===== src/rtl/router_pkt_reader.sv =====
// Drains one router FIFO packet by packet, forwarding header/payload/parity bytes and checking XOR parity.
// Latency: a byte read in cycle N appears on out_data/out_valid in cycle N+2; pkt_done follows out_eop by one cycle.
// Backpressure: reads issue only while sink_ready=1 and the FIFO is non-empty; a starved packet aborts after TIMEOUT idle cycles.
module router_pkt_reader #(
    parameter int TIMEOUT = 32
) (
    input  logic       clock,
    input  logic       reset,
    input  logic       fifo_empty,
    input  logic [7:0] fifo_data,
    output logic       read_enb,
    input  logic       sink_ready,
    output logic [7:0] out_data,
    output logic       out_valid,
    output logic       out_sop,
    output logic       out_eop,
    output logic [1:0] out_addr,
    output logic       pkt_done,
    output logic       parity_err,
    output logic       pkt_abort
);

    typedef enum logic [1:0] {
        IDLE = 2'd0,
        HDR  = 2'd1,
        BODY = 2'd2,
        DONE = 2'd3
    } state_t;

    // Last idle-count value before a starved packet is dropped.
    localparam logic [7:0] IDLE_LAST = 8'(TIMEOUT - 1);

    state_t     state;
    state_t     next_state;

    logic       rd_pend;      // a read was issued last cycle; fifo_data is valid now
    logic [6:0] rd_left;      // reads still to issue for this packet (payload + parity)
    logic [6:0] rcv_left;     // bytes still to receive for this packet (payload + parity)
    logic [7:0] par_acc;      // running XOR over header and payload
    logic       err;          // parity mismatch seen on the parity byte
    logic [7:0] idle_cnt;     // consecutive cycles in BODY with no read and no arrival

    logic       can_read;
    logic       idle_cyc;
    logic       timeout_hit;
    logic       last_byte;
    logic [6:0] hdr_cnt;

    // State register.
    always_ff @(posedge clock) begin
        if (reset) begin
            state <= IDLE;
        end else begin
            state <= next_state;
        end
    end

    // Next-state, read strobe and per-cycle control decisions.
    always_comb begin
        next_state  = state;
        read_enb    = 1'b0;
        can_read    = !fifo_empty && sink_ready;
        idle_cyc    = 1'b0;
        timeout_hit = 1'b0;
        last_byte   = 1'b0;
        hdr_cnt     = {1'b0, fifo_data[7:2]} + 7'd1;
        case (state)
            IDLE: begin
                read_enb = can_read;
                if (can_read) begin
                    next_state = HDR;
                end
            end
            HDR: begin
                // Keep reading while the header is parsed so there is no bubble.
                read_enb   = can_read;
                next_state = BODY;
            end
            BODY: begin
                read_enb    = can_read && (rd_left != 7'd0);
                idle_cyc    = !read_enb && !rd_pend;
                last_byte   = rd_pend && (rcv_left == 7'd1);
                timeout_hit = idle_cyc && (idle_cnt == IDLE_LAST);
                if (last_byte) begin
                    next_state = DONE;
                end else if (timeout_hit) begin
                    next_state = IDLE;
                end
            end
            DONE: begin
                next_state = IDLE;
            end
            default: begin
                next_state = IDLE;
            end
        endcase
    end

    // Datapath: byte forwarding, counters, parity accumulation and status pulses.
    always_ff @(posedge clock) begin
        if (reset) begin
            rd_pend    <= 1'b0;
            rd_left    <= 7'd0;
            rcv_left   <= 7'd0;
            par_acc    <= 8'd0;
            err        <= 1'b0;
            idle_cnt   <= 8'd0;
            out_data   <= 8'd0;
            out_valid  <= 1'b0;
            out_sop    <= 1'b0;
            out_eop    <= 1'b0;
            out_addr   <= 2'd0;
            pkt_done   <= 1'b0;
            parity_err <= 1'b0;
            pkt_abort  <= 1'b0;
        end else begin
            rd_pend    <= read_enb;
            out_valid  <= 1'b0;
            out_sop    <= 1'b0;
            out_eop    <= 1'b0;
            pkt_done   <= 1'b0;
            parity_err <= 1'b0;
            pkt_abort  <= 1'b0;
            case (state)
                IDLE: begin
                    idle_cnt <= 8'd0;
                end
                HDR: begin
                    out_data  <= fifo_data;
                    out_valid <= 1'b1;
                    out_sop   <= 1'b1;
                    out_addr  <= fifo_data[1:0];
                    par_acc   <= fifo_data;
                    err       <= 1'b0;
                    rcv_left  <= hdr_cnt;
                    rd_left   <= hdr_cnt - {6'd0, read_enb};
                    idle_cnt  <= 8'd0;
                end
                BODY: begin
                    rd_left <= rd_left - {6'd0, read_enb};
                    if (rd_pend) begin
                        out_data  <= fifo_data;
                        out_valid <= 1'b1;
                        rcv_left  <= rcv_left - 7'd1;
                        if (rcv_left == 7'd1) begin
                            out_eop <= 1'b1;
                            err     <= (fifo_data != par_acc);
                        end else begin
                            par_acc <= par_acc ^ fifo_data;
                        end
                    end
                    if (idle_cyc) begin
                        idle_cnt <= idle_cnt + 8'd1;
                    end else begin
                        idle_cnt <= 8'd0;
                    end
                    if (timeout_hit) begin
                        pkt_abort <= 1'b1;
                    end
                end
                DONE: begin
                    pkt_done   <= 1'b1;
                    parity_err <= err;
                    idle_cnt   <= 8'd0;
                end
                default: begin
                    idle_cnt <= 8'd0;
                end
            endcase
        end
    end

endmodule

===== config.mk =====
export PLATFORM = ihp-sg13g2
export DESIGN_NAME = router_pkt_reader
export DESIGN_NICKNAME = d
export VERILOG_FILES = /design/src/rtl/router_pkt_reader.sv
export SDC_FILE = /design/constraint.sdc
export NUM_CORES = 1
export LEC_CHECK = 0
export BUFFER_PORTS_ARGS = -buffer_cell sg13g2_buf_4
export CAP_MARGIN = 20
export CORE_UTILIZATION = 25
export CTS_BUF_LIST = sg13g2_buf_8 sg13g2_buf_16
export DETAILED_ROUTE_END_ITERATION = 10
export GPL_TIMING_DRIVEN = 1
export PLACE_DENSITY = 0.4
export SLEW_MARGIN = 30
export SYNTH_ARGS = -nofsm -noshare
export SYNTH_HDL_FRONTEND = slang
export SYNTH_SLANG_ARGS = --single-unit

===== constraint.sdc =====
create_clock -name clock -period 2.9 [get_ports clock]
set_clock_uncertainty 0.1 [all_clocks]
set_input_delay 0.29 -clock clock [delete_from_list [all_inputs] [get_ports clock]]
set_output_delay 0.29 -clock clock [all_outputs]
set_load 0.1 [all_outputs]

==> results of run 1 <==
-- final cells by class --
cell class	count	share of cell area
clock inverter	6	0.005349
timing repair buffer	48	0.09034
clock buffer	9	0.03477
sequential	50	0.4012
inverter	17	0.01516
tie	50	0.05944
multi-input combinational	234	0.3938
-- flip-flops by register name, indices dropped and copies added, names as in the netlist, 2 cells and up --
register / count
state: 2
par_acc: 8
rd_left: 7
rcv_left: 7
idle_cnt: 8
out_addr: 2
out_data: 8
-- through the flow --
| step | worst slack [ns] | utilization | power, mW |
|---|---|---|---|
| floorplan | 1.568 | - | 1.101 |
| global placement | 1.213 | 0.2939 | 1.150 |
| detailed placement | 1.186 | 0.2939 | 1.149 |
| CTS | 1.230 | 0.3062 | 1.579 |
| global route | 1.108 | 0.3062 | 1.621 |
| finish | 1.243 | 0.3062 | 1.560 |
-- layout by cell type, fill, tap and decap left out --
| cell type | instances |
|---|---|
| nand4_1 | 2 |
| buf_1 | 20 |
| nand3_1 | 9 |
| xor2_1 | 13 |
| or2_1 | 3 |
| nor2_1 | 25 |
| a21oi_1 | 35 |
| mux2_1 | 10 |
| a21o_1 | 4 |
| a22oi_1 | 5 |
| and4_1 | 4 |
| buf_8 | 9 |
| nor3_1 | 7 |
| nand3b_1 | 12 |
| inv_1 | 23 |
| buf_4 | 28 |
| or3_1 | 2 |
| nor3_2 | 1 |
| nand2_1 | 36 |
| or4_1 | 2 |
| nand2b_1 | 7 |
| dfrbpq_1 | 50 |
| tiehi | 50 |
| nor4_1 | 4 |
| a221oi_1 | 7 |
| nor2b_2 | 2 |
| and2_1 | 7 |
| xnor2_1 | 11 |
| o21ai_1 | 26 |
-- logic make-up (layout without fill, tap and decap cells) --
logic type / after synthesis / count (layout) / synth area share
flip-flops: 50 / 50 / 0.4782
other: 1 / 50 / 0.001417
AO/OA/AOI/OAI: 77 / 77 / 0.1484
XOR/XNOR: 24 / 24 / 0.06802
buffers and inverters: 37 / 80 / 0.05101
multiplexers: 10 / 10 / 0.03542
AND/OR/NAND/NOR: 123 / 123 / 0.2175
-- Yosys cell counts, types with 7 or more instances --
library cell / count
o21ai_1: 26
a21oi_1: 35
nor2_1: 25
and2_1: 7
mux2_1: 10
nand2_1: 36
buf_1: 15
a221oi_1: 7
nand3b_1: 12
nand3_1: 9
nand2b_1: 7
dfrbpq_1: 50
inv_1: 17
xor2_1: 13
nor3_1: 7
xnor2_1: 11
-- worst max path at each step --
stage	from	end	slack (ns)	cells past startpoint
after floorplan	rd_left[3]$_SDFFE_PP0P_	read_enb	1.57	4
after detailed placement	fifo_data[3]	rd_left[5]$_SDFFE_PP0P_	1.19	7
final	state[0]$_SDFFE_PP0P_	rd_left[5]$_SDFFE_PP0P_	1.24	7
after CTS	state[0]$_SDFFE_PP0P_	rd_left[5]$_SDFFE_PP0P_	1.23	7
after global placement	fifo_data[3]	rd_left[5]$_SDFFE_PP0P_	1.21	7
after global routing	state[0]$_SDFFE_PP0P_	rd_left[5]$_SDFFE_PP0P_	1.11	7
-- power by group through the flow --
stage / clock network (mW) / registers, mW / logic [mW]
after floorplan: 0 / 1.00 / 0.100
after global placement: 0 / 0.986 / 0.164
after detailed placement: 0 / 0.986 / 0.163
after CTS: 0.438 / 0.977 / 0.164
after global routing: 0.462 / 0.978 / 0.180
final: 0.420 / 0.977 / 0.163
-- metal layers --
metal	track usage	vias up	routed length (um)
Metal1	-	1279	-
Metal2	0.1115	1037	5447
Metal3	0.07773	24	4697
Metal4	0.0005711	0	96
Metal5	0	-	0
-- critical path: cells and delay by family (launching register included) --
family / cells / cell delay (ns)
AND/OR/NAND/NOR: 4 / 0.66
buffers and inverters: 2 / 0.38
flip-flops: 1 / 0.22
AO/OA/AOI/OAI: 1 / 0.17
==> results.sh, run 1 <==
export IMPL_status="finished clean"
export IMPL_die_x_um=178.1
export IMPL_holdPathEnd="parity_err$_SDFF_PP0_"
export IMPL_p_comb_frac=0.104
export IMPL_fin_area_sq_um=6105
export IMPL_r2r_end="rd_left[5]$_SDFFE_PP0P_"
export IMPL_cts_buffers=9
export IMPL_worst_pin_slew_ns=0.6445
export IMPL_clock_path_buffers=2
export IMPL_core_area_sq_um=19940
export IMPL_drv_slew=0
export IMPL_rr_worst_depth=7
export IMPL_critical_path_slowest_cell="nand2b_1"
export IMPL_setup_violations=0
export IMPL_hold_buffers=0
export IMPL_grt_pass1_vias=2508
export IMPL_whs_ns=0.1712
export IMPL_crit_chain="buf_1 -> nand2b_1 -> buf_1 -> and4_1 -> a221oi_1 -> and4_1 -> nor3_1"
export IMPL_drt_total_wl_mm=10.24
export IMPL_ios=29
export IMPL_via_per_inst=5.652
export IMPL_yosys_register_bits=50
export IMPL_dp_cells=399
export IMPL_rr_startpoint="state[0]$_SDFFE_PP0P_"
export IMPL_place_gp_congestion=0.4893
export IMPL_rsz0062_at_grt="no"
export IMPL_cts_max_level=3
export IMPL_overflow=0
export IMPL_area_delta_synth_final_pct=19.20
export IMPL_fmax_mhz=603.7
export IMPL_ir_drop_mv=2.529
export IMPL_fin_nets=422
export IMPL_dpl_cell_area_sq_um=5861
export IMPL_antenna_cells=0
export IMPL_maxSlewHeadroom=0.7430
export IMPL_cts_setup_buffers=0
export IMPL_crit_fanout=8
export IMPL_hold_class="reg2reg"
export IMPL_max_cap_violations=0
export IMPL_min_period_over_period=0.5712
export IMPL_first_pass_iters=4
export IMPL_yosys_warnings=1
export IMPL_drcViolationCount=0
export IMPL_insertion_delay_ns=0.18
export IMPL_p_per_area_nw_per_um2=255.4
export IMPL_grt_usage=0.04662
export IMPL_fin_crit_ns=1.657
export IMPL_arrival_ns=1.62
export IMPL_die_area_sq_um=31730
export IMPL_n_tap_cell=0
export IMPL_cts_tree="done"
export IMPL_p_clk_frac=0.269
export IMPL_drtIter0Drc=80
export IMPL_wl_per_cell_um=24.74
export IMPL_hold_viol=0
export IMPL_ys_seq_area_frac=0.4782
export IMPL_path_class="reg2reg"
export IMPL_drive_gt1_frac=0.09662
export IMPL_finalNonFillerCells=414
export IMPL_path_clk_slew_ns=0.03
export IMPL_grt_max_degree=9
export IMPL_nFillCells=1353
export IMPL_antenna_found_initial=0
export IMPL_yosysTopAreaCellShare=0.4782
export IMPL_synth_area_per_cell_sq_um=15.91
export IMPL_syn_area_sq_um=5122
export IMPL_cp_start_kind="flip-flop"
export IMPL_p_leak_nw=884.2
export IMPL_synth_top_cell_by_area="dfrbpq_1"
export IMPL_dp_hpwl_mm=7.899
export IMPL_root_buffer="buf_8"
export IMPL_hp_start="err$_SDFFE_PP0P_"
export IMPL_grt_first_pass_wirelength_mm=16.54
export IMPL_switching_share=0.1926
export IMPL_clkSinkCount=50
export IMPL_drtAntennaViolNets=0
export IMPL_max_stage_delay_ns=0.26
export IMPL_initial_core_util=0.2569
export IMPL_synthTopCellsByArea="dfrbpq_1 (48%), a21oi_1 (6.2%), nand2_1 (5.1%)"
export IMPL_p_sw_mw=0.3004
export IMPL_r2r_slack_ns=1.24
export IMPL_cts_resized_gates=0
export IMPL_seq_power_share=0.626
export IMPL_cp_end_kind="flip-flop"
export IMPL_synth_cells=322
export IMPL_multi_input_area_sq_um=2404
export IMPL_synthFlopType="dfrbpq_1"
export IMPL_portBuffers=28
export IMPL_internal_power_mw=1.258
export IMPL_synth_cell_types=29
export IMPL_setup_tns_ns=0
export IMPL_drv_fanout=0
export IMPL_fp_dieH_um=178.1
export IMPL_row_count=37
export IMPL_hold_path_depth=1
export IMPL_seqCellArea_sq_um=2449
export IMPL_required_ns=2.86
export IMPL_vias=2340
Note: power is estimated with default switching activity, not from simulation.
==> run 2, diff against run 1 <==
Settings changed: ABC_AREA from default to 1, PLACE_DENSITY 0.4 to 0.42.
Clock period 2.9 ns to 1.3 ns, I/O delays scaled along.
==> run 2 against run 1 <==
  * The run now ends with negative setup slack unresolved
  * Routed wire length fell by 4.9%
  * Flip-flop and latch count did not move
  * Clock power rose by 120%
  * Hold slack got worse by 0.093 ns
  * First-iteration DRC count rose by 23%
  * Sequential power rose to 2.6 times the previous value
  * Sequential share of layout area fell by 1.5 points
  * Worst setup slack got worse by 1.3 ns
  * Synthesized cell count fell by 3.1%
  * Critical endpoint is now rd_left[6]$_SDFFE_PP0P_
==> results.sh, run 2 <==
export IMPL_root_buffer="buf_8"
export IMPL_via_per_inst=5.098
export IMPL_p_leak_nw=753.6
export IMPL_n_tap_cell=0
export IMPL_synthTopCellsByArea="dfrbpq_1 (52%), a21oi_1 (8.9%), o21ai_1 (6.8%)"
export IMPL_grt_max_degree=9
export IMPL_cts_buffers=9
export IMPL_drive_gt1_frac=0.2000
export IMPL_mostFrequentLayoutCells="tiehi (50), buf_1 (50), dfrbpq_1 (45)"
export IMPL_die_area_sq_um=29640
export IMPL_synth_cell_types=27
export IMPL_metal2_usage=0.1160
export IMPL_top_usage_layer="Metal2"
export IMPL_use_metal4=0.0001534
export IMPL_holdPathEnd="out_data[5]$_SDFFE_PP0P_"
export IMPL_row_count=35
export IMPL_switching_share=0.2846
export IMPL_preCtsSetupSlack_ns=-0.09533
export IMPL_drv_slew=0
export IMPL_cts_max_level=3
export IMPL_first_pass_iters=5
export IMPL_area_delta_synth_final_pct=35.38
export IMPL_insertion_delay_ns=0.18
export IMPL_ir_drop_mv=9.401
export IMPL_violations="negative setup slack"
export IMPL_setup_ws_ns=-0.02991
export IMPL_internal_power_mw=3.485
export IMPL_critical_path_slowest_cell="dfrbpq_2"
export IMPL_min_period_over_period=1.023
export IMPL_worst_pin_slew_ns=0.1985
export IMPL_portBuffers=28
export IMPL_yosys_warnings=1
export IMPL_drv_fanout=0
export IMPL_rsz0062_at_grt="yes"
export IMPL_maxSlewHeadroom=0.9208
export IMPL_yosysTopAreaCellShare=0.5208
export IMPL_initial_core_util=0.2598
export IMPL_syn_area_sq_um=4703
export IMPL_drtAntennaViolNets=0
export IMPL_antenna_found_initial=0
export IMPL_required_ns=1.26
export IMPL_setup_violations=1
export IMPL_ys_seq_area_frac=0.5208
export IMPL_clock_path_buffers=2
export IMPL_wl_per_cell_um=21.18
export IMPL_arrival_ns=1.29
export IMPL_fin_crit_ns=1.330
export IMPL_max_cap_violations=0
export IMPL_cp_buffers_inverters=4
export IMPL_ys_top_cells_by_count="dfrbpq_1 (50), a21oi_1 (46), nor2_1 (37)"
export IMPL_path_class="reg2reg"
export IMPL_hold_viol=0
export IMPL_synth_most_common_cell="dfrbpq_1"
export IMPL_synth_area_per_cell_sq_um=15.07
export IMPL_overflow=0
export IMPL_grt_first_pass_wirelength_mm=15.59
export IMPL_yosys_register_bits=50
export IMPL_fin_nets=468
export IMPL_dpl_cell_area_sq_um=5882
export IMPL_antenna_cells=0
export IMPL_top_regs="idle_cnt: 8 flops, out_data: 8 flops, par_acc: 8 flops"
export IMPL_p_per_area_nw_per_um2=765.2
export IMPL_fmax_mhz=751.9
export IMPL_grt_usage=0.04724
export IMPL_r2r_slack_ns=-0.03
export IMPL_p_clk_frac=0.193
export IMPL_drcViolationCount=0
export IMPL_hold_path_depth=3
export IMPL_drt_total_wl_mm=9.743
export IMPL_die_x_um=172.2
export IMPL_rr_startpoint="state[0]$_SDFFE_PP0P_"
export IMPL_grt_pass1_vias=2477
export IMPL_grt_util_metal3=0.07680
export IMPL_dp_hpwl_mm=7.761
export IMPL_vias=2345
export IMPL_cp_end_kind="flip-flop"
export IMPL_max_stage_delay_ns=0.19
export IMPL_synth_cells=312
export IMPL_synthFlopType="dfrbpq_1"
export IMPL_seq_power_share=0.522
export IMPL_hp_start="fifo_data[5]"
export IMPL_clkSinkCount=50
export IMPL_rr_worst_depth=12
export IMPL_p_comb_frac=0.285
export IMPL_synth_top_cell_by_area="dfrbpq_1"
export IMPL_cts_tree="done"
export IMPL_place_gp_congestion=0.4937
export IMPL_drtIter0Drc=98
export IMPL_crit_fanout=5
export IMPL_ios=29
export IMPL_crit_chain="inv_4 -> nand2_2 -> buf_2 -> inv_4 -> a21oi_2 -> nand2_2 -> o21ai_1 -> nor3_2 -> nand4_1 -> buf_1 -> nand2_1 -> a21oi_1"
export IMPL_core_area_sq_um=18100
export IMPL_hold_class="in2reg"
export IMPL_p_sw_mw=1.386
export IMPL_cp_top_family="simple AND/OR/NAND/NOR gates"
export IMPL_r2r_end="rd_left[6]$_SDFFE_PP0P_"
export IMPL_fin_area_sq_um=6367
export IMPL_path_clk_slew_ns=0.03
export IMPL_cp_start_kind="flip-flop"
export IMPL_status="finished, violations left"
export IMPL_fp_dieH_um=172.2
run 2: changes by cell type after synthesis, sizes merged, moves of 7 or more:
| cell | change |
|---|---|
| nand3b | -12 |
| buf | -8 |
| nor2b | +7 |
| o21ai | +9 |
| mux2 | -10 |
| a21oi | +12 |
| inv | +12 |
| nor2 | +13 |
| xnor2 | -8 |
run 2: cells by family after synthesis:
group | synth area share
buffers and inverters | 0.05440
flip-flops | 0.5208
AND/OR/NAND/NOR | 0.2099
other | 0.001543
AO/OA/AOI/OAI | 0.1763
XOR/XNOR | 0.03704
run 2: worst max path at each step:
stage	from	to	slack, ns	depth (start not counted)
finish	state[0]$_SDFFE_PP0P_	rd_left[6]$_SDFFE_PP0P_	-0.03	12
global route	state[0]$_SDFFE_PP0P_	rd_left[6]$_SDFFE_PP0P_	-0.12	10
CTS	state[0]$_SDFFE_PP0P_	rd_left[5]$_SDFFE_PP0P_	-0.009	12
detailed placement	fifo_data[2]	rd_left[5]$_SDFFE_PP0P_	-0.1	10
global placement	fifo_data[2]	rd_left[5]$_SDFFE_PP0P_	-0.05	10
floorplan	state[1]$_SDFFE_PP0P_	rd_left[5]$_SDFFE_PP0P_	0.04	8
run 2: cell type report:
type / count / area (sq um)
Clock buffer: 9 / 212.3
Clock inverter: 6 / 32.66
Fill cell: 1248 / 11730
Inverter: 29 / 181.4
Multi-Input combinational cell: 220 / 2076
Sequential cell: 50 / 2459
Tie cell: 50 / 362.9
Timing Repair Buffer: 96 / 1043
run 2: worst min-delay path, stage by stage:
cell     delay (ns)
buf_4          0.07
inv_1          0.06
a21oi_1        0.06
run 2: power by group through the flow:
stage	logic, mW	registers (mW)	clock network, mW
after floorplan	0.594	2.80	0
after global placement	1.30	2.56	0
after detailed placement	1.29	2.56	0
after CTS	1.30	2.54	0.978
after global routing	1.53	2.56	1.04
final	1.39	2.54	0.942
run 2: timing repair:
| action | 4_1_cts | 5_1_grt |
|---|---|---|
| pin swaps | 3 | 13 |
| setup endpoints to repair | 7 | 36 |
| hold buffers | 0 | 1 |
| setup buffers | 0 | 5 |
| gates resized for setup | 6 | 37 |
| hold endpoints to repair | 0 | 1 |
run 2: layer usage:
layer,wire [um],share of wire,vias up
Metal4,161,0.017,0
Metal2,5287,0.54,992
Metal5,0,0,-
Metal1,-,-,1332
Metal3,4294,0.44,21
run 2: stage by stage:
stage / utilization / instances / TNS (ns) / total power, mW / hold WS [ns]
detailed placement: 0.3250 / 439 / -0.2439 / 3.851 / 0.1794
CTS: 0.3396 / 454 / -0.008736 / 4.818 / 0.001848
finish: 0.3518 / 460 / -0.02991 / 4.872 / 0.07837
floorplan: - / 361 / 0 / 3.390 / 0.1463
global route: 0.3518 / 460 / -0.9398 / 5.129 / 0.08158
global placement: 0.3250 / 439 / -0.1904 / 3.857 / 0.1758
